The PDK used here is IHP SG13G2 with a modified .lib file: the timing, capacitance and power values were changed, while the .lef, .gds and wire RC files are unchanged. All results below are for the modified .lib, and differ from what the original PDK gives.

===== src/rtl/mem_port_arbiter.sv =====
// Single-port arbiter in front of the unified instruction/data memory: picks a
// fetch or load/store request, drives the memory port for one cycle and captures Rd.
module mem_port_arbiter #(
  parameter int          DEPTH     = 64,
  parameter int          AW        = 6,
  parameter logic [31:0] NOP_INSTR = 32'h0000_0000
) (
  input  logic        Clk,
  input  logic        Rst_n,
  input  logic        IfReq,
  input  logic [31:0] IfAddr,
  output logic        IfAck,
  output logic [31:0] Instr,
  input  logic        DReq,
  input  logic        DWe,
  input  logic [31:0] DAddr,
  input  logic [31:0] DWd,
  output logic        DAck,
  output logic [31:0] DRd,
  output logic        Err,
  output logic        MemWe,
  output logic [31:0] MemAddr,
  output logic [31:0] MemWd,
  input  logic [31:0] MemRd
);

  typedef enum logic [1:0] {
    IDLE  = 2'd0,
    FETCH = 2'd1,
    LOAD  = 2'd2,
    STORE = 2'd3
  } state_t;

  // A byte address is unusable if it is not word aligned or lies beyond DEPTH words.
  function automatic logic addr_bad(input logic [31:0] addr);
    addr_bad = (addr[1:0] != 2'b00) || (addr[31:AW+2] != {(30-AW){1'b0}});
  endfunction

  state_t      state_r;
  logic        if_ack_r;
  logic        d_ack_r;
  logic        err_r;
  logic        lat_bad_r;
  logic        mem_we_r;
  logic [31:0] instr_r;
  logic [31:0] drd_r;
  logic [31:0] mem_addr_r;
  logic [31:0] mem_wd_r;

  logic        take_d_s;
  logic        take_if_s;
  logic [31:0] sel_addr_s;
  logic        sel_bad_s;

  // Request selection: nothing is accepted while an Ack is showing, data wins over fetch.
  always_comb begin
    take_d_s  = 1'b0;
    take_if_s = 1'b0;
    if ((state_r == IDLE) && !if_ack_r && !d_ack_r) begin
      if (DReq) begin
        take_d_s = 1'b1;
      end else if (IfReq) begin
        take_if_s = 1'b1;
      end else begin
        take_d_s  = 1'b0;
        take_if_s = 1'b0;
      end
    end else begin
      take_d_s  = 1'b0;
      take_if_s = 1'b0;
    end
  end

  // Address of whichever request is being accepted this cycle.
  always_comb begin
    if (take_d_s) begin
      sel_addr_s = DAddr;
    end else begin
      sel_addr_s = IfAddr;
    end
    sel_bad_s = addr_bad(sel_addr_s);
  end

  // Arbiter FSM with all port-facing outputs registered.
  always_ff @(posedge Clk or negedge Rst_n) begin
    if (!Rst_n) begin
      state_r    <= IDLE;
      if_ack_r   <= 1'b0;
      d_ack_r    <= 1'b0;
      err_r      <= 1'b0;
      lat_bad_r  <= 1'b0;
      mem_we_r   <= 1'b0;
      instr_r    <= NOP_INSTR;
      drd_r      <= 32'h0000_0000;
      mem_addr_r <= 32'h0000_0000;
      mem_wd_r   <= 32'h0000_0000;
    end else begin
      case (state_r)
        IDLE: begin
          if_ack_r <= 1'b0;
          d_ack_r  <= 1'b0;
          err_r    <= 1'b0;
          if (take_d_s) begin
            mem_addr_r <= {{(32-AW){1'b0}}, sel_addr_s[AW+1:2]};
            mem_wd_r   <= DWd;
            lat_bad_r  <= sel_bad_s;
            // Write enable is armed here so it is clean for the whole STORE cycle.
            mem_we_r   <= DWe & ~sel_bad_s;
            state_r    <= DWe ? STORE : LOAD;
          end else if (take_if_s) begin
            mem_addr_r <= {{(32-AW){1'b0}}, sel_addr_s[AW+1:2]};
            lat_bad_r  <= sel_bad_s;
            mem_we_r   <= 1'b0;
            state_r    <= FETCH;
          end else begin
            mem_we_r   <= 1'b0;
            state_r    <= IDLE;
          end
        end
        FETCH: begin
          if (!lat_bad_r) begin
            instr_r <= MemRd;
          end else begin
            instr_r <= instr_r;
          end
          if_ack_r <= 1'b1;
          err_r    <= lat_bad_r;
          mem_we_r <= 1'b0;
          state_r  <= IDLE;
        end
        LOAD: begin
          if (!lat_bad_r) begin
            drd_r <= MemRd;
          end else begin
            drd_r <= drd_r;
          end
          d_ack_r  <= 1'b1;
          err_r    <= lat_bad_r;
          mem_we_r <= 1'b0;
          state_r  <= IDLE;
        end
        STORE: begin
          d_ack_r  <= 1'b1;
          err_r    <= lat_bad_r;
          mem_we_r <= 1'b0;
          state_r  <= IDLE;
        end
        default: begin
          if_ack_r <= 1'b0;
          d_ack_r  <= 1'b0;
          err_r    <= 1'b0;
          mem_we_r <= 1'b0;
          state_r  <= IDLE;
        end
      endcase
    end
  end

  assign IfAck   = if_ack_r;
  assign DAck    = d_ack_r;
  assign Err     = err_r;
  assign Instr   = instr_r;
  assign DRd     = drd_r;
  assign MemWe   = mem_we_r;
  assign MemAddr = mem_addr_r;
  assign MemWd   = mem_wd_r;

endmodule


===== config.mk =====
export PLATFORM = ihp-sg13g2
export DESIGN_NAME = mem_port_arbiter
export DESIGN_NICKNAME = d
export VERILOG_FILES = /design/src/rtl/mem_port_arbiter.sv
export SDC_FILE = /design/constraint.sdc
export NUM_CORES = 1
export LEC_CHECK = 0
export BUFFER_PORTS_ARGS = -buffer_cell sg13g2_buf_2
export CORE_UTILIZATION = 45
export CTS_CLUSTER_DIAMETER = 120
export CTS_CLUSTER_SIZE = 7
export DETAILED_ROUTE_END_ITERATION = 16
export GPL_TIMING_DRIVEN = 0
export LIB_FILES = /design/modified/sg13g2_stdcell_typ_1p20V_25C.lib
export PLACE_DENSITY = 0.8
export SETUP_SLACK_MARGIN = 0.2
export SLEW_MARGIN = 20
export SYNTH_ARGS = -nofsm -noshare
export SYNTH_HDL_FRONTEND = slang
export SYNTH_SLANG_ARGS = --single-unit

===== constraint.sdc =====
create_clock -name Clk -period 2.01 [get_ports Clk]
set_input_delay 0.1005 -clock Clk [delete_from_list [all_inputs] [get_ports Clk]]
set_output_delay 0.1005 -clock Clk [all_outputs]
set_load 0.01 [all_outputs]

===== ihp-sg13g2_excerpts/config.mk =====
# Excerpt of ihp-sg13g2/config.mk
# The design's config.mk overrides what is set with ?=.
export DONT_USE_CELLS += \
sg13g2_lgcp_1 \
sg13g2_sighold \
sg13g2_slgcp_1 \
sg13g2_dfrbp_2
export IO_PLACER_V ?= Metal2
export IO_PLACER_H ?= Metal3
export MIN_ROUTING_LAYER    ?= Metal2
export MAX_ROUTING_LAYER    ?= Metal5

===== ihp-sg13g2_excerpts/tech.lef =====
# Excerpt of ihp-sg13g2/lef/sg13g2_tech.lef
LAYER Metal1
  TYPE ROUTING ;
  DIRECTION HORIZONTAL ;
  PITCH 0.42 ;
  WIDTH 0.16 ;
END Metal1
LAYER Metal2
  TYPE ROUTING ;
  DIRECTION VERTICAL ;
  PITCH 0.48 ;
  WIDTH 0.20 ;
END Metal2
LAYER Metal3
  TYPE ROUTING ;
  DIRECTION HORIZONTAL ;
  PITCH 0.42 ;
  WIDTH 0.20 ;
END Metal3
LAYER Metal4
  TYPE ROUTING ;
  DIRECTION VERTICAL ;
  PITCH 0.48 ;
  WIDTH 0.20 ;
END Metal4
LAYER Metal5
  TYPE ROUTING ;
  DIRECTION HORIZONTAL ;
  PITCH 0.42 ;
  WIDTH 0.20 ;
END Metal5
# Excerpt of ihp-sg13g2/lef/sg13g2_stdcell.lef
SITE CoreSite
  CLASS CORE ;
  SIZE 0.48 BY 3.78 ;
END CoreSite

===== ihp-sg13g2_excerpts/setRC.tcl =====
# Excerpt of ihp-sg13g2/setRC.tcl
# kohm/um and pF/um, for estimates until the routed wires are extracted.
set_layer_rc -layer Metal2 -resistance 2.53519E-03 -capacitance 1.69121E-04
set_layer_rc -layer Metal3 -resistance 1.54329E-03 -capacitance 1.82832E-04
set_layer_rc -layer Metal4 -resistance 6.31424E-04 -capacitance 1.66454E-04
set_layer_rc -layer Metal5 -resistance 6.84051E-04 -capacitance 8.57431E-05
set_wire_rc -signal -resistance 2.07259E-03 -capacitance 1.73072E-04
set_wire_rc -clock -resistance 2.48603E-03 -capacitance 1.44812E-04

===== ihp-sg13g2_excerpts/modified/cells.lib =====
/* modified .lib: these are not the original PDK's values */
/* An excerpt, not the whole library; the values are the modified ones that the flow read. Cells:
   for some kinds of gate, the type with the most total area after synthesis of the first run. It
   also covers part of the worst setup path after synthesis of the first run. Delay tables are given
   for some arcs of that path, cut to the rows and columns near its slews and loads. Where several
   tables fit an arc's edges, the slowest sets its delay; tables that set no delay on this path are
   left out. Further tables are examples, with their first few index points only. Other cells,
   attributes and tables are omitted. */
/* /design/modified/sg13g2_stdcell_typ_1p20V_25C.lib (modified) */
library (sg13g2_stdcell_typ_1p20V_25C) {
  delay_model : table_lookup;
  capacitive_load_unit (1,pf);
  leakage_power_unit : "1pW";
  time_unit : "1ns";
  voltage_unit : "1V";
  input_threshold_pct_fall : 50;
  input_threshold_pct_rise : 50;
  nom_voltage : 1.2;
  output_threshold_pct_fall : 50;
  output_threshold_pct_rise : 50;
  slew_lower_threshold_pct_fall : 20;
  slew_lower_threshold_pct_rise : 20;
  slew_upper_threshold_pct_fall : 80;
  slew_upper_threshold_pct_rise : 80;
  power_lut_template (POWER_7x7ds1) {
    variable_1 : input_transition_time;
    variable_2 : total_output_net_capacitance;
  }
  lu_table_template (TIMING_DELAY_7x7ds1) {
    variable_1 : input_net_transition;
    variable_2 : total_output_net_capacitance;
  }
  power_lut_template (passive_POWER_7x1ds1) {
    variable_1 : input_transition_time;
  }
  cell (sg13g2_a21o_1) {
    area : 12.7008;
    cell_leakage_power : 63.3184;
    pin (X) {
      direction : "output";
      function : "((A1*A2)+B1)";
      max_capacitance : 0.3;
      timing () {
        related_pin : "A1";
        timing_sense : positive_unate;
        timing_type : combinational;
        cell_rise (TIMING_DELAY_7x7ds1) {
          index_1 ("0.0186, 0.0966, 0.174");
          index_2 ("0.001, 0.0234, 0.039");
          values ( \
            "0.109845, 0.205986, 0.265843", \
            "0.158634, 0.254944, 0.314773", \
            "0.193211, 0.291048, 0.350924" \
          );
        }
      }
    }
    pin (A1) {
      direction : "input";
      capacitance : 0.00192948;
    }
    pin (A2) {
      direction : "input";
      capacitance : 0.00199321;
    }
    pin (B1) {
      direction : "input";
      capacitance : 0.00186846;
    }
  }
  cell (sg13g2_and2_1) {
    area : 9.072;
    cell_leakage_power : 107.336;
    pin (X) {
      direction : "output";
      function : "(A*B)";
      max_capacitance : 0.3;
      timing () {
        related_pin : "A";
        timing_sense : positive_unate;
        timing_type : combinational;
        cell_rise (TIMING_DELAY_7x7ds1) {
          index_1 ("0.0186, 0.0966");
          index_2 ("0.001, 0.0234");
          values ( \
            "0.119998, 0.244498", \
            "0.178262, 0.304523" \
          );
        }
      }
    }
    pin (A) {
      direction : "input";
      capacitance : 0.00249171;
    }
    pin (B) {
      direction : "input";
      capacitance : 0.0024854;
    }
  }
  cell (sg13g2_buf_1) {
    area : 7.2576;
    cell_leakage_power : 43.0236;
    pin (X) {
      direction : "output";
      function : "A";
      max_capacitance : 0.3;
      internal_power () {
        related_pin : "A";
        rise_power (POWER_7x7ds1) {
          index_1 ("0.0186, 0.0966, 0.174");
          index_2 ("0.001, 0.0234, 0.039");
          values ( \
            "0.00697159, 0.00747179, 0.00745895", \
            "0.00664052, 0.00705051, 0.00714421", \
            "0.00668687, 0.00698764, 0.00699815" \
          );
        }
      }
    }
    pin (A) {
      direction : "input";
      capacitance : 0.00221812;
    }
  }
  cell (sg13g2_buf_16) {
    area : 45.36;
    pin (X) {
      direction : "output";
      function : "A";
      max_capacitance : 4.8;
      timing () {
        related_pin : "A";
        timing_sense : positive_unate;
        timing_type : combinational;
        cell_rise (TIMING_DELAY_7x7ds1) {
          index_1 ("0.0186, 0.0966");
          index_2 ("0.001, 0.3744, 0.624");
          values ( \
            "0.0733202, 0.170224, 0.227944", \
            "0.122629, 0.221097, 0.278695" \
          );
        }
      }
    }
    pin (A) {
      direction : "input";
      capacitance : 0.0167089;
    }
  }
  cell (sg13g2_dfrbpq_1) {
    area : 48.9888;
    cell_leakage_power : 255.258;
    pin (Q) {
      direction : "output";
      function : "IQ";
      max_capacitance : 0.3;
      timing () {
        related_pin : "CLK";
        timing_sense : non_unate;
        timing_type : rising_edge;
        cell_fall (TIMING_DELAY_7x7ds1) {
          index_1 ("0.0186, 0.0966, 0.174");
          index_2 ("0.001, 0.0234");
          values ( \
            "0.25457, 0.345045", \
            "0.316625, 0.407307", \
            "0.358342, 0.448977" \
          );
        }
      }
    }
    pin (CLK) {
      direction : "input";
      capacitance : 0.00202187;
      internal_power () {
        rise_power (passive_POWER_7x1ds1) {
          index_1 ("0.0186, 0.0966, 0.174");
          values ( \
            "0.0104945, 0.0101275, 0.0101526" \
          );
        }
      }
    }
    pin (D) {
      direction : "input";
      capacitance : 0.00103632;
    }
    pin (RESET_B) {
      direction : "input";
      capacitance : 0.00371326;
    }
    ff (IQ,IQN) {
      clear : "RESET_B'";
      clocked_on : "CLK";
      next_state : "D";
    }
  }
  cell (sg13g2_inv_1) {
    area : 5.4432;
    cell_leakage_power : 39.062;
    pin (Y) {
      direction : "output";
      function : "!(A)";
      max_capacitance : 0.3;
    }
    pin (A) {
      direction : "input";
      capacitance : 0.00309685;
    }
  }
  cell (sg13g2_inv_4) {
    area : 10.8864;
    pin (Y) {
      direction : "output";
      function : "!(A)";
      max_capacitance : 1.2;
      timing () {
        related_pin : "A";
        timing_sense : negative_unate;
        timing_type : combinational;
        cell_rise (TIMING_DELAY_7x7ds1) {
          index_1 ("0.0966, 0.174, 0.3294");
          index_2 ("0.001, 0.0936");
          values ( \
            "0.0307553, 0.125556", \
            "0.0375912, 0.158737", \
            "0.045495, 0.210071" \
          );
        }
      }
    }
    pin (A) {
      direction : "input";
      capacitance : 0.0121188;
    }
  }
  cell (sg13g2_mux2_1) {
    area : 18.144;
    cell_leakage_power : 113.316;
    pin (X) {
      direction : "output";
      function : "(!S*A0)+(S*A1)";
      max_capacitance : 0.3;
      timing () {
        related_pin : "S";
        timing_sense : negative_unate;
        timing_type : combinational;
        when : "(A0 * !A1)";
        cell_fall (TIMING_DELAY_7x7ds1) {
          index_1 ("0.0186, 0.0966, 0.174");
          index_2 ("0.001, 0.0234, 0.039");
          values ( \
            "0.242562, 0.358197, 0.421419", \
            "0.300986, 0.416495, 0.47993", \
            "0.338216, 0.453518, 0.517214" \
          );
        }
      }
      internal_power () {
        related_pin : "S";
        rise_power (POWER_7x7ds1) {
          index_1 ("0.0186, 0.0966");
          index_2 ("0.001, 0.0234, 0.039");
          values ( \
            "0.00980291, 0.010214, 0.0102437", \
            "0.00970426, 0.0100945, 0.0101575" \
          );
        }
      }
    }
    pin (A0) {
      direction : "input";
      capacitance : 0.00236347;
    }
    pin (A1) {
      direction : "input";
      capacitance : 0.00245192;
    }
    pin (S) {
      direction : "input";
      capacitance : 0.00429276;
    }
  }
  cell (sg13g2_nand2_2) {
    area : 10.8864;
    pin (Y) {
      direction : "output";
      function : "!(A*B)";
      max_capacitance : 0.6;
      timing () {
        related_pin : "B";
        timing_sense : negative_unate;
        timing_type : combinational;
        cell_fall (TIMING_DELAY_7x7ds1) {
          index_1 ("0.0186, 0.0966, 0.174, 0.3294");
          index_2 ("0.001, 0.0468, 0.078");
          values ( \
            "0.0603716, 0.239733, 0.359419", \
            "0.10324, 0.306275, 0.42725", \
            "0.127307, 0.363065, 0.489521", \
            "0.157388, 0.456302, 0.597937" \
          );
        }
      }
    }
    pin (A) {
      direction : "input";
      capacitance : 0.00508837;
    }
    pin (B) {
      direction : "input";
      capacitance : 0.00519895;
    }
  }
  cell (sg13g2_nand4_1) {
    area : 10.8864;
    cell_leakage_power : 50.3645;
    pin (Y) {
      direction : "output";
      function : "!(A*B*C*D)";
      max_capacitance : 0.3;
    }
    pin (A) {
      direction : "input";
      capacitance : 0.00261264;
    }
    pin (B) {
      direction : "input";
      capacitance : 0.00273941;
    }
    pin (C) {
      direction : "input";
      capacitance : 0.00275645;
    }
    pin (D) {
      direction : "input";
      capacitance : 0.0027294;
    }
  }
  cell (sg13g2_nor4_1) {
    area : 10.8864;
    cell_leakage_power : 79.8094;
    pin (Y) {
      direction : "output";
      function : "!(A+B+C+D)";
      max_capacitance : 0.3;
    }
    pin (A) {
      direction : "input";
      capacitance : 0.0022998;
    }
    pin (B) {
      direction : "input";
      capacitance : 0.00231231;
    }
    pin (C) {
      direction : "input";
      capacitance : 0.00228869;
    }
    pin (D) {
      direction : "input";
      capacitance : 0.00218109;
    }
  }
  cell (sg13g2_nor4_2) {
    area : 21.7728;
    pin (Y) {
      direction : "output";
      function : "!(A+B+C+D)";
      max_capacitance : 0.6;
      timing () {
        related_pin : "A";
        timing_sense : negative_unate;
        timing_type : combinational;
        cell_rise (TIMING_DELAY_7x7ds1) {
          index_1 ("0.0186, 0.0966, 0.174");
          index_2 ("0.001, 0.0468");
          values ( \
            "0.123436, 0.428587", \
            "0.151693, 0.457453", \
            "0.170179, 0.479136" \
          );
        }
      }
    }
    pin (A) {
      direction : "input";
      capacitance : 0.00443434;
    }
    pin (B) {
      direction : "input";
      capacitance : 0.00440221;
    }
    pin (C) {
      direction : "input";
      capacitance : 0.00436749;
    }
    pin (D) {
      direction : "input";
      capacitance : 0.00426116;
    }
  }
  cell (sg13g2_o21ai_1) {
    area : 9.072;
    cell_leakage_power : 60.7872;
    pin (Y) {
      direction : "output";
      function : "!((A1+A2)*B1)";
      max_capacitance : 0.3;
      timing () {
        related_pin : "A1";
        timing_sense : negative_unate;
        timing_type : combinational;
        cell_rise (TIMING_DELAY_7x7ds1) {
          index_1 ("0.0186, 0.0966");
          index_2 ("0.001, 0.0234, 0.039");
          values ( \
            "0.0875624, 0.292951, 0.433589", \
            "0.124906, 0.335402, 0.47641" \
          );
        }
      }
    }
    pin (A1) {
      direction : "input";
      capacitance : 0.00266352;
    }
    pin (A2) {
      direction : "input";
      capacitance : 0.00263907;
    }
    pin (B1) {
      direction : "input";
      capacitance : 0.00253561;
    }
  }
  cell (sg13g2_tielo) {
    area : 7.2576;
    cell_leakage_power : 45.1214;
    pin (L_LO) {
      direction : "output";
      function : "0";
    }
  }
}

(results with the modified .lib)
# After elaboration in Yosys (flattened, before gate mapping)
# Index checks and enable logic that the tools add are counted.
# word_totals
romBits	0
regBits	135
memories	0
elab_cells	52
mem_bits_rw	0
latchBits	0
out_inout_bits	132
input_bits	133
# op_classes
magnitude_cmp	0
n_mux	19
multipliers	0
reduce_logical	17
shifts	0
n_eq_ne	3
div_mod_pow	0
addsub	0
bitwise_logic	3
# op_table
op	count
2-to-1 mux 32 bit	3
nonzero test 24 bit	1
2-to-1 mux 1 bit	10
case mux 1 bit (2 select lines)	4
AND reduction 2 bit	4
nonzero test 2 bit	4
== test 2 bit, second input constant	2
case mux 2 bit (2 select lines)	1
OR reduction 3 bit	1
== test 2 x 1 -> 1 bit, second input constant	1
logical AND 1 bit	2
logical NOT 1 bit	2
logical NOT 2 bit	1
2-to-1 mux 2 bit	1
NOT 1 bit	2
OR reduction 2 bit	1
AND 1 bit	1
logical OR 1 bit	1

# Longest topological paths before layout
# Gate-level depths: netlist of the first run.
# depth
ltp_word	11
mapped_depth	7
ltp_nobuf	5

# Least setup slack after synthesis of the first run
# Ideal clock, no wire load.
# synth_timing
path_type	register to register
start	reg state_r[1]
end	reg mem_addr_r[2] (netlist: MemAddr[2])
t_required_ns	1.795
arrival_ns	1.378
slack_ns	0.417
setup_time_ns	0.215
stages_incl_launch_ff	7
period_less_slack_ns	1.593
path_buffers	1
cell_sequence	dfrbpq_1 > nor4_2 > nand2_2 > inv_4 > buf_16 > mux2_1 > mux2_1
# synth_via
elab_chain_len	7
word_cells_on_any_way	10
cone_classes	mux: 5; reduce/logical: 5
# synth_rtl
item	line	rtl
from (decl)	39	state_t state_r;
from (signal assigned)	109	state_r <= DWe ? STORE : LOAD;
logical NOT 2 bit *	59, 98	
logical AND 1 bit (2 in series)	59	if ((state_r == IDLE) && !if_ack_r && !d_ack_r) begin
2-to-1 mux 1 bit	59	
2-to-1 mux 32 bit	76	if (take_d_s) begin
2-to-1 mux 32 bit	110	end else if (take_if_s) begin
2-to-1 mux 32 bit	103	if (take_d_s) begin
to (signal assigned)	104	mem_addr_r <= {{(32-AW){1'b0}}, sel_addr_s[AW+1:2]};
to (signal assigned)	111	mem_addr_r <= {{(32-AW){1'b0}}, sel_addr_s[AW+1:2]};
to (decl)	47	logic [31:0] mem_addr_r;
# Every way passes the cells marked *; elsewhere a longest branch is shown, timed or not. The select of a mux whose other input is x is not followed.
# A chain may end at the register's enable or synchronous reset.

# Worst setup path in the final report of the first run
# layout_timing
start	reg state_r[0]
end	reg mem_addr_r[4] (netlist: MemAddr[4])
# Same word-level chain as after synthesis.

# The excerpt's cells in the synthesized netlist of the first run
# synth_cells_by_type
cell	count	area_um2
dfrbpq_1	109	5339.8
mux2_1	102	1850.7
buf_1	33	239.5
nor4_1	13	141.5
buf_16	1	45.4
o21ai_1	3	27.2
nand4_1	2	21.8
nor4_2	1	21.8
and2_1	2	18.1
inv_1	3	16.3
a21o_1	1	12.7
inv_4	1	10.9
nand2_2	1	10.9
tielo	1	7.3
types not in the excerpt (8)	20	310.3
all cells	293	8074.1

# Slew, load and delay along the worst setup path after synthesis of the first run
# Ideal clock, no wire load.
# synth_launch
path_type	register to register
launch_clock_arrival_ns	0.0000
# synth_path_arcs
cell	pins	edge_in_out	in_slew_ns	output_load_pF	cell_delay_ns	t_out_ns
dfrbpq_1	CLK -> Q	rise -> fall	0.0000	0.0216	0.3230	0.3230
nor4_2	A -> Y	fall -> rise	0.1214	0.0105	0.2214	0.5443
nand2_2	B -> Y	rise -> fall	0.1726	0.0142	0.1949	0.7392
inv_4	A -> Y	fall -> rise	0.1267	0.0300	0.0663	0.8055
buf_16	A -> X	rise -> rise	0.0547	0.0559	0.1105	0.9160
mux2_1	S -> X	rise -> fall	0.0384	0.0023	0.2643	1.1802
mux2_1	A0 -> X	fall -> fall	0.0576	0.0010	0.1980	1.3782
# synth_path_end
arrival_ns	1.3782
t_required_ns	1.7953
slack_ns	0.4171

(results with the modified .lib)
==> out/qor.txt, run 1 <==
area leader, netlist: dfrbpq_1
Port Buffers: 238
Pre-antenna DRT Iters: 4
clock root buffer: buf_4
max_cap viols: 0
routed vias/inst: 5.30
synthesized area: 8070 um2
CTS tree: done
drt wl/cell: 31.3 um
#FFs+latches synth: 109
ys flop type: dfrbpq_1
placed cell areas: 10600 um2
Tap Count: 0
worst-path cell chain: nor4_2 > nand2_2 > inv_4 > buf_16 > buf_16 > mux2_1 > mux2_1
status: finished, violations left
sequential fraction of the synthesis area: 66.1%
Worst Slack Setup Final: 0.264 ns
area of the core: 17700 um2
Area growth syn-to-layout: 53.0%
most common cell after layout, fill and taps aside: buf_2
Area contributors post-synth: dfrbpq_1 (66%), mux2_1 (23%), buf_1 (3.0%), nor4_1 (1.8%), mux2_2 (1.7%)
Slew Limit Headroom: 89.5%
Cell Pwr Density: 545 nW/um2
Fin Clk Skew: 0.00520 ns
final core occ: 70.0%
top-area cell type share of the netlist area: 66.1%
biggest cell delay along the critical path: 0.34 ns
Top-Level Pins: 265
later-pin clock latency in the skew report: 0.45 ns
total number of vias: 3603
total wire length: 21300 um
fin area: 12400 um2
crit path DAT: 1.99 ns
nets@finish: 812
Final Setup Violations: 0
count of non-filler cells in the finished layout: 680
die height: 169 um
hold path start: DAddr[9]
HPWL Detailed: 15900 um
RSZ-0062 raised after global routing: yes
fillcell total: 748
H-tree depth: 4
ANT cells: 0
num rows: 35
Max rail drop VDD: 4.54 mV
syn avg cell area: 27.6 um2
Hold Crit Depth: 5
Metal2 wire length: 11500 um
failing checks: fanout limit
commonest cells after routing, fill and taps aside: buf_2 (246), dfrbpq_1 (105), mux2_1 (102), dlygate4sd3_1 (65), buf_1 (62)
Initial Util: 45.7%
Hold Crit Class: input port to register
Fin. Hold Viols: 0
slowest CP cell: dfrbpq_2
total die area: 28500 um2
total congestion overflow: 0
Setup crit end kind: register
total global-route track usage: 9.89%
pins over their fanout limit: 1
Synth Warn #: 1
Max Fclk: 573 MHz
clk sinks: 109
Pins Over Slew Limit: 0
GPL Wtd Cong: 0.656
worst slew pin tran: 0.263 ns
initial antenna violation count: 0
share of layout cells above drive strength 1: 42.5%
Placed Instances: 584
die width: 169 um
Setup crit start kind: register
initial drt markers: 166
Metal3 wire len: 9550 um
Bufs and invs on worst path: 3
Synth cell types: 22
Worst R2R Start: state_r[0]$_DFF_PN0_
global-route wire length before repair: 31100 um
CP Launch Point: state_r[0]$_DFF_PN0_
Top Layer Used: Metal5
DRC violations left: 0
total power draw: 6.73 mW
synthesized instance count: 293
static leakage: 288 nW
total CTS buffers: 17
dpl ws: -0.381 ns
minimum clock period: 1.75 ns
crit-path max FO: 8
cell depth of the worst setup path: 7
worst r2r path cells: 7
Top Family by Delay on Critical Path: multiplexers
Reg clk slew, reported paths: 0.05 ns
vias in the first global route: 4002
Detail Route Antenna Nets: 0
maximum clock path buffer count: 2
critical path class: register to register
Metal4 routed WL: 278 um
CP required: 2.26 ns
Tcrit/Tclk final: 86.9%
largest net degree at the start of global routing: 17
[path summary, 6_finish.rpt]
path | slack (ns) | end
setup / recovery | 0.26 | MemAddr[4]$_DFFE_PN0P_
hold / removal | 0.07 | MemWe$_DFF_PN0_
setup reg to reg | 0.26 | MemAddr[4]$_DFFE_PN0P_
hold reg to reg | 0.51 | Err$_DFF_PN0_
max in group asynchronous | 0.95 | Instr[4]$_DFFE_PN0P_
min in group asynchronous | 0.34 | Instr[17]$_DFFE_PN0P_
[kinds of logic (layout without fill, tap and decap cells)]
group	after synthesis	count (layout)	synth area share [%]
flip-flops	109	109	66.1
AO/OA/AOI/OAI	4	4	0.494
multiplexers	109	109	24.7
AND/OR/NAND/NOR	29	29	3.89
other	1	26	0.0899
buffers and inverters	41	403	4.74
[timing repair]
| action | CTS | global route |
|---|---|---|
| pin swaps | 2 | 3 |
| gates resized for setup | 19 | 11 |
| setup buffers | 8 | 3 |
| endpoints found under the setup margin | 76 | 53 |
| hold buffers | 65 | 0 |
| hold endpoints to repair | 97 | 0 |
[cells in the mapped netlist (all sizes together) (2+ instances only)]
cell type	count
and2	2
buf	37
dfrbpq	109
inv	4
mux2	109
nand2	2
nand3	2
nand4	2
nor2	2
nor3	4
nor4	14
o21ai	3
[layer usage]
metal	global-route usage [%]	up-vias
Metal2	24.9	1681
Metal3	15.6	59
Metal4	0.0641	2
Metal1	-	1861
Metal5	0	-
[power by group]
part           switching [mW]  total [mW]  internal, mW
combinational           0.611        1.85          1.23
sequential              0.182        3.68          3.50
clock                   0.437        1.20         0.761
total                    1.23        6.73          5.50
[worst reg2reg max path, delay by kind of cell (launching register included)]
kind | cells | stage delay, ns
buffers and inverters | 3 | 0.26
muxes | 2 | 0.53
and+or+nand+nor | 2 | 0.43
DFF | 1 | 0.34
[sequential cells by signal, summed over array words and instances, names as in the netlist]
name / flops
DRd: 32
Instr: 32
MemWd: 32
MemAddr: 6
state_r: 2
DAck: 1
Err: 1
IfAck: 1
MemWe: 1
lat_bad_r: 1
[per-stage QoR]
stage               TNS [ns]  hold slack (ns)
floorplan                  0            0.255
global placement           0            0.358
detailed placement     -5.98            0.380
CTS                        0           0.0396
global route               0           0.0268
finish                     0           0.0747
[cell type report]
cell class / count / area, um2 / share of cell area [%]
Buffer: 37 / 386 / 3.13
Clock buffer: 20 / 414 / 3.35
Inverter: 4 / 27.2 / 0.220
Multi-Input combinational cell: 142 / 2360 / 19.1
Sequential cell: 109 / 5350 / 43.3
Tie cell: 26 / 189 / 1.53
Timing Repair Buffer: 342 / 3640 / 29.4
(Power assumes the default switching activity.)
==> run 2: changes to the inputs <==
Clock period 2.01 ns to 2.1 ns, I/O delays scaled along.
(results with the modified .lib)
==> run 2 against run 1 <==
  * The flow still finishes with violations (fanout limit)
  * Clock-buffer cell count unchanged
  * Sequential share of layout area increased by 0.46 points
  * Via count decreased by 2.1%
  * Sequential power decreased by 4%
  * Die area unchanged
  * Clock skew about the same
  * Largest power group unchanged
  * Largest cell class unchanged
==> out/qor.txt, run 2 (same netlist as run 1, synthesis figures left out) <==
status: finished, violations left
failing checks: fanout limit
static leakage: 294 nW
Top-Level Pins: 265
Setup crit start kind: register
Metal4 routed WL: 238 um
commonest cells after routing, fill and taps aside: buf_2 (244), dfrbpq_1 (105), mux2_1 (102), dlygate4sd3_1 (65), buf_1 (62)
GRT Metal2 Usage: 24.9%
Fin Clk Skew: 0.00520 ns
Setup crit end kind: register
critical path class: register to register
routed vias/inst: 5.21
nets@finish: 809
Fin. Hold Viols: 0
dpl ws: -0.291 ns
RSZ-0062 raised after global routing: no
global-route wire length before repair: 31000 um
Tcrit/Tclk final: 84.3%
total congestion overflow: 0
vias in the first global route: 3986
HPWL Detailed: 15900 um
pins over their fanout limit: 1
sequential cell area: 5350 um2
Metal2 wire length: 11500 um
initial drt markers: 163
CP required: 2.35 ns
Max rail drop VDD: 11.7 mV
minimum clock period: 1.77 ns
Multi-input gate area: 2340 um2
fin area: 12200 um2
clk sinks: 109
die height: 169 um
Slew Limit Headroom: 88.6%
initial antenna violation count: 0
fillcell total: 751
Detail Route Antenna Nets: 0
Reg clk slew, reported paths: 0.05 ns
count of non-filler cells in the finished layout: 677
Cell Pwr Density: 519 nW/um2
maximum clock path buffer count: 2
later-pin clock latency in the skew report: 0.45 ns
area of the core: 17700 um2
GR Util Metal4: 0%
GPL Wtd Cong: 0.656
drt wl/cell: 31.3 um
ANT cells: 0
crit path DAT: 2.02 ns
share of layout cells above drive strength 1: 42.1%
die width: 169 um
total wire length: 21200 um
largest net degree at the start of global routing: 17
Final Setup Violations: 0
total number of vias: 3528
Port Buffers: 238
crit-path max FO: 8
Metal3 wire len: 9390 um
total global-route track usage: 9.88%
final core occ: 69.2%
Worst Slack Setup Final: 0.330 ns
CTS tree: done
Metal3 Resource Use GR: 15.6%
Tap Count: 0
Pre-antenna DRT Iters: 4
DRC violations left: 0
clock root buffer: buf_4
H-tree depth: 4
r2r setup slk: 0.33 ns
total die area: 28500 um2
Area growth syn-to-layout: 51.4%
placed cell areas: 10600 um2
busiest grt layer: Metal2
Placed Instances: 584
worst slew pin tran: 0.285 ns
most common cell after layout, fill and taps aside: buf_2
total CTS buffers: 17
Max Fclk: 565 MHz
setup TNS: 0 ns
Initial Util: 45.7%
num rows: 35
Hold Crit Class: input port to register
max_cap viols: 0
Pins Over Slew Limit: 0
run 2: cell count changes in the layout (fill, tap and decap cells not counted):
cell    before  now
buf_4        3    2
buf_2      246  244
nor4_1      12   13
buf_8       18   22
buf_16       5    1
nor4_2       2    1
run 2: layer usage:
layer   vias to the layer above  part of all wire [%]
Metal1                     1852                     -
Metal2                     1624                    55
Metal3                       52                    44
Metal4                        0                   1.1
Metal5                        -                     0
run 2: critical path, cell delays in order, from the launching register on:
cell and delay, ns:
dfrbpq_2 0.33, nor4_2 0.21, nand2_2 0.21, inv_4 0.07, buf_16 0.11, buf_8 0.11, mux2_1 0.30, mux2_1 0.22
run 2: where the power goes:
part           switching, mW  internal, mW
clock network          0.420         0.729
registers              0.175          3.35
logic                  0.568          1.10
total                   1.16          5.18
run 2: repair_timing:
item	4_1_cts	5_1_grt
hold endpoints to repair	96	0
pin swaps	2	1
resized for setup	11	10
hold buffers	65	0
setup buffers	8	0
setup endpoints to repair	42	57
run 2: worst paths after layout:
check / from / end / cells past startpoint
setup / recovery: state_r[0]$_DFF_PN0_ / MemAddr[4]$_DFFE_PN0P_ / 7
hold / removal: IfAddr[21] / lat_bad_r$_DFFE_PN0P_ / 5
setup reg to reg: state_r[0]$_DFF_PN0_ / MemAddr[4]$_DFFE_PN0P_ / 7
hold reg to reg: lat_bad_r$_DFFE_PN0P_ / Err$_DFF_PN0_ / 2
max in group asynchronous: Rst_n / Instr[4]$_DFFE_PN0P_ / 5
min in group asynchronous: Rst_n / Instr[17]$_DFFE_PN0P_ / 3
run 2: cell type report:
| class | count | area share (%) |
|---|---|---|
| clock buffer | 20 | 3.38 |
| timing repair buffer | 339 | 29.0 |
| sequential | 109 | 43.7 |
| multi-input combinational | 142 | 19.2 |
| inverter | 4 | 0.223 |
| tie | 26 | 1.54 |
| buffer | 37 | 2.97 |
run 2: metrics by stage:
step	hold slack, ns	power [mW]
floorplan	0.259	4.30
global placement	0.362	4.97
detailed placement	0.385	5.03
CTS	0.0441	6.34
global route	0.0319	6.60
finish	0.0707	6.35
==> run 3: changes to the inputs <==
Settings changed: ABC_AREA from default to 1, CORE_UTILIZATION 45 to 42, PLACE_DENSITY 0.8 to 0.78.
Clock period 2.1 ns to 1.6 ns, I/O delays scaled along.
(results with the modified .lib)
==> run 3 against run 2 <==
  * The flow finishes with violations (fanout limit, setup timing)
  * Critical path depth grew 3
  * Final cell count is 29% higher
  * Die area grew 8.7%
  * First-iteration DRC count grew 74%
  * Setup slack lost 0.35 ns
  * Sequential cell count unchanged
  * Via count is 32% higher
  * Register-to-register slack lost 0.35 ns
  * Synthesized cell count rose by 56%
  * Largest power group unchanged
  * Highest routed layer is now Metal5
==> out/qor.txt, run 3 <==
Pins Over Slew Limit: 0
nets@finish: 1003
global-route wire length before repair: 38300 um
static leakage: 284 nW
count of non-filler cells in the finished layout: 871
Synth Warn #: 1
area of the core: 19100 um2
minimum clock period: 1.62 ns
Synth cell types: 17
Detail Route Antenna Nets: 0
Worst R2R Start: DAck$_DFFE_PN0P_
fillcell total: 723
drt wl/cell: 30.7 um
r2r setup slk: -0.02 ns
Top-Level Pins: 265
CTS tree: done
initial antenna violation count: 0
Port Buffers: 238
most common cell in the netlist: dfrbpq_1
crit-path max FO: 8
placed cell areas: 11000 um2
initial drt markers: 284
fin area: 14400 um2
synthesized area: 8370 um2
worst-path cell chain: nor2_2 > nand2_2 > buf_1 > buf_1 > buf_1 > nor2b_2 > nor2_2 > buf_8 > a21oi_1 > inv_1
CP required: 1.81 ns
later-pin clock latency in the skew report: 0.40 ns
num rows: 36
total wire length: 26700 um
RSZ-0062 raised after global routing: yes
Max rail drop VDD: 10.9 mV
DRC violations left: 0
Bufs and invs on worst path: 5
Reg clk slew, reported paths: 0.04 ns
total number of vias: 4666
vias in the first global route: 4815
largest net degree at the start of global routing: 17
ys flop type: dfrbpq_1
Setup crit end kind: register
Area growth syn-to-layout: 71.6%
total global-route track usage: 11.2%
ANT cells: 0
HPWL Detailed: 17900 um
failing checks: fanout limit, setup timing
maximum clock path buffer count: 2
pins over their fanout limit: 1
sequential fraction of the synthesis area: 63.8%
die height: 176 um
worst slew pin tran: 0.275 ns
clk sinks: 109
Worst Slack Setup Final: -0.0198 ns
Slew Limit Headroom: 89.0%
total CTS buffers: 17
dpl ws: -0.560 ns
biggest cell delay along the critical path: 0.32 ns
Final Setup Violations: 4
Top Family by Delay on Critical Path: simple AND/OR/NAND/NOR gates
CP Launch Point: DAck$_DFFE_PN0P_
Initial Util: 43.7%
hold path start: DWd[2]
area leader, netlist: dfrbpq_1
Max Fclk: 617 MHz
share of layout cells above drive strength 1: 39.7%
Post-synth top cells: dfrbpq_1 (109), nor2_1 (94), a21oi_1 (83), inv_1 (59), buf_1 (39)
total die area: 31000 um2
commonest cells after routing, fill and taps aside: buf_2 (242), dfrbpq_1 (105), nor2_1 (91), dlygate4sd3_1 (73), buf_1 (62)
syn avg cell area: 18.3 um2
Pre-antenna DRT Iters: 4
slowest CP cell: dfrbpq_2
Fin. Hold Viols: 0
critical path class: register to register
total congestion overflow: 0
Tcrit/Tclk final: 101%
routed vias/inst: 5.36
Fin Clk Skew: 0.00334 ns
top-area cell type share of the netlist area: 63.8%
Tap Count: 0
die width: 176 um
Area contributors post-synth: dfrbpq_1 (64%), a21oi_1 (9.0%), nor2_1 (8.2%), mux2_1 (6.9%), inv_1 (3.8%)
Setup crit start kind: register
Placed Instances: 756
status: finished, violations left
crit path DAT: 1.83 ns
max_cap viols: 0
Crit path top cell by count: buf_1
synthesized instance count: 457
final core occ: 75.0%
#FFs+latches synth: 109
most common cell after layout, fill and taps aside: buf_2
GPL Wtd Cong: 0.619
Hold Crit Class: input port to register
Cell Pwr Density: 642 nW/um2
H-tree depth: 4
clock root buffer: buf_8
[run 3: worst paths after layout]
| path | endpoint | cells past startpoint |
|---|---|---|
| max | MemAddr[0]$_DFFE_PN0P_ | 10 |
| min reg2reg | Instr[26]$_DFFE_PN0P_ | 2 |
| min | MemWd[2]$_DFFE_PN0P_ | 2 |
| min in group asynchronous | Instr[20]$_DFFE_PN0P_ | 2 |
| max reg2reg | MemAddr[0]$_DFFE_PN0P_ | 10 |
| max in group asynchronous | MemWd[4]$_DFFE_PN0P_ | 4 |
[run 3: kinds of logic (layout without fill, tap and decap cells)]
| kind of cell | after synthesis | after routing | synth area share (%) |
|---|---|---|---|
| AND/OR/NAND/NOR | 126 | 126 | 11.5 |
| flip-flops | 109 | 109 | 63.8 |
| buffers and inverters | 104 | 493 | 8.39 |
| AO/OA/AOI/OAI | 85 | 85 | 9.28 |
| multiplexers | 32 | 32 | 6.94 |
| other | 1 | 26 | 0.0867 |
[run 3: cell type report]
class | count | area, um2 | share of cell area, %
buffer | 45 | 782 | 5.45
clock buffer | 20 | 771 | 5.37
inverter | 59 | 334 | 2.32
multi-input combinational | 243 | 2520 | 17.6
sequential | 109 | 5350 | 37.2
tie | 26 | 189 | 1.31
timing repair buffer | 369 | 4410 | 30.7
[run 3: worst register-to-register path: cells and delay by family (launching register included)]
| kind | cells | stage delay, ns |
|---|---|---|
| flip-flops | 1 | 0.32 |
| AND/OR/NAND/NOR | 4 | 0.56 |
| AO/OA/AOI/OAI | 1 | 0.11 |
| buffers and inverters | 5 | 0.48 |
[run 3: power breakdown]
part           internal, mW  total [mW]  switching, mW
Sequential             3.99        4.17          0.181
Clock                  1.87        2.56          0.691
Combinational          1.64        2.49          0.855
Total                  7.49        9.22           1.73
[run 3: timing repair]
| action | CTS | global route |
|---|---|---|
| endpoints found under the setup margin | 102 | 94 |
| pin swaps | 10 | 9 |
| resized for setup | 118 | 38 |
| hold buffers | 72 | 1 |
| endpoints found under the hold margin | 101 | 1 |
| setup buffers | 13 | 9 |
[run 3: stage by stage]
step	power [mW]	hold WS, ns	TNS, ns
finish	9.22	0.0175	-0.0429
floorplan	4.99	0.192	0
CTS	8.87	0.00127	0
detailed placement	5.82	0.293	-18.50
global route	9.54	0.0175	-1.71
global placement	5.73	0.287	-36.94
[run 3: routing by layer]
layer | wire length, um | up-vias | track usage (%)
Metal1 | - | 2330 | -
Metal2 | 14600 | 2166 | 30.1
Metal3 | 11100 | 165 | 16.2
Metal4 | 964 | 5 | 0.219
Metal5 | 17 | - | 0
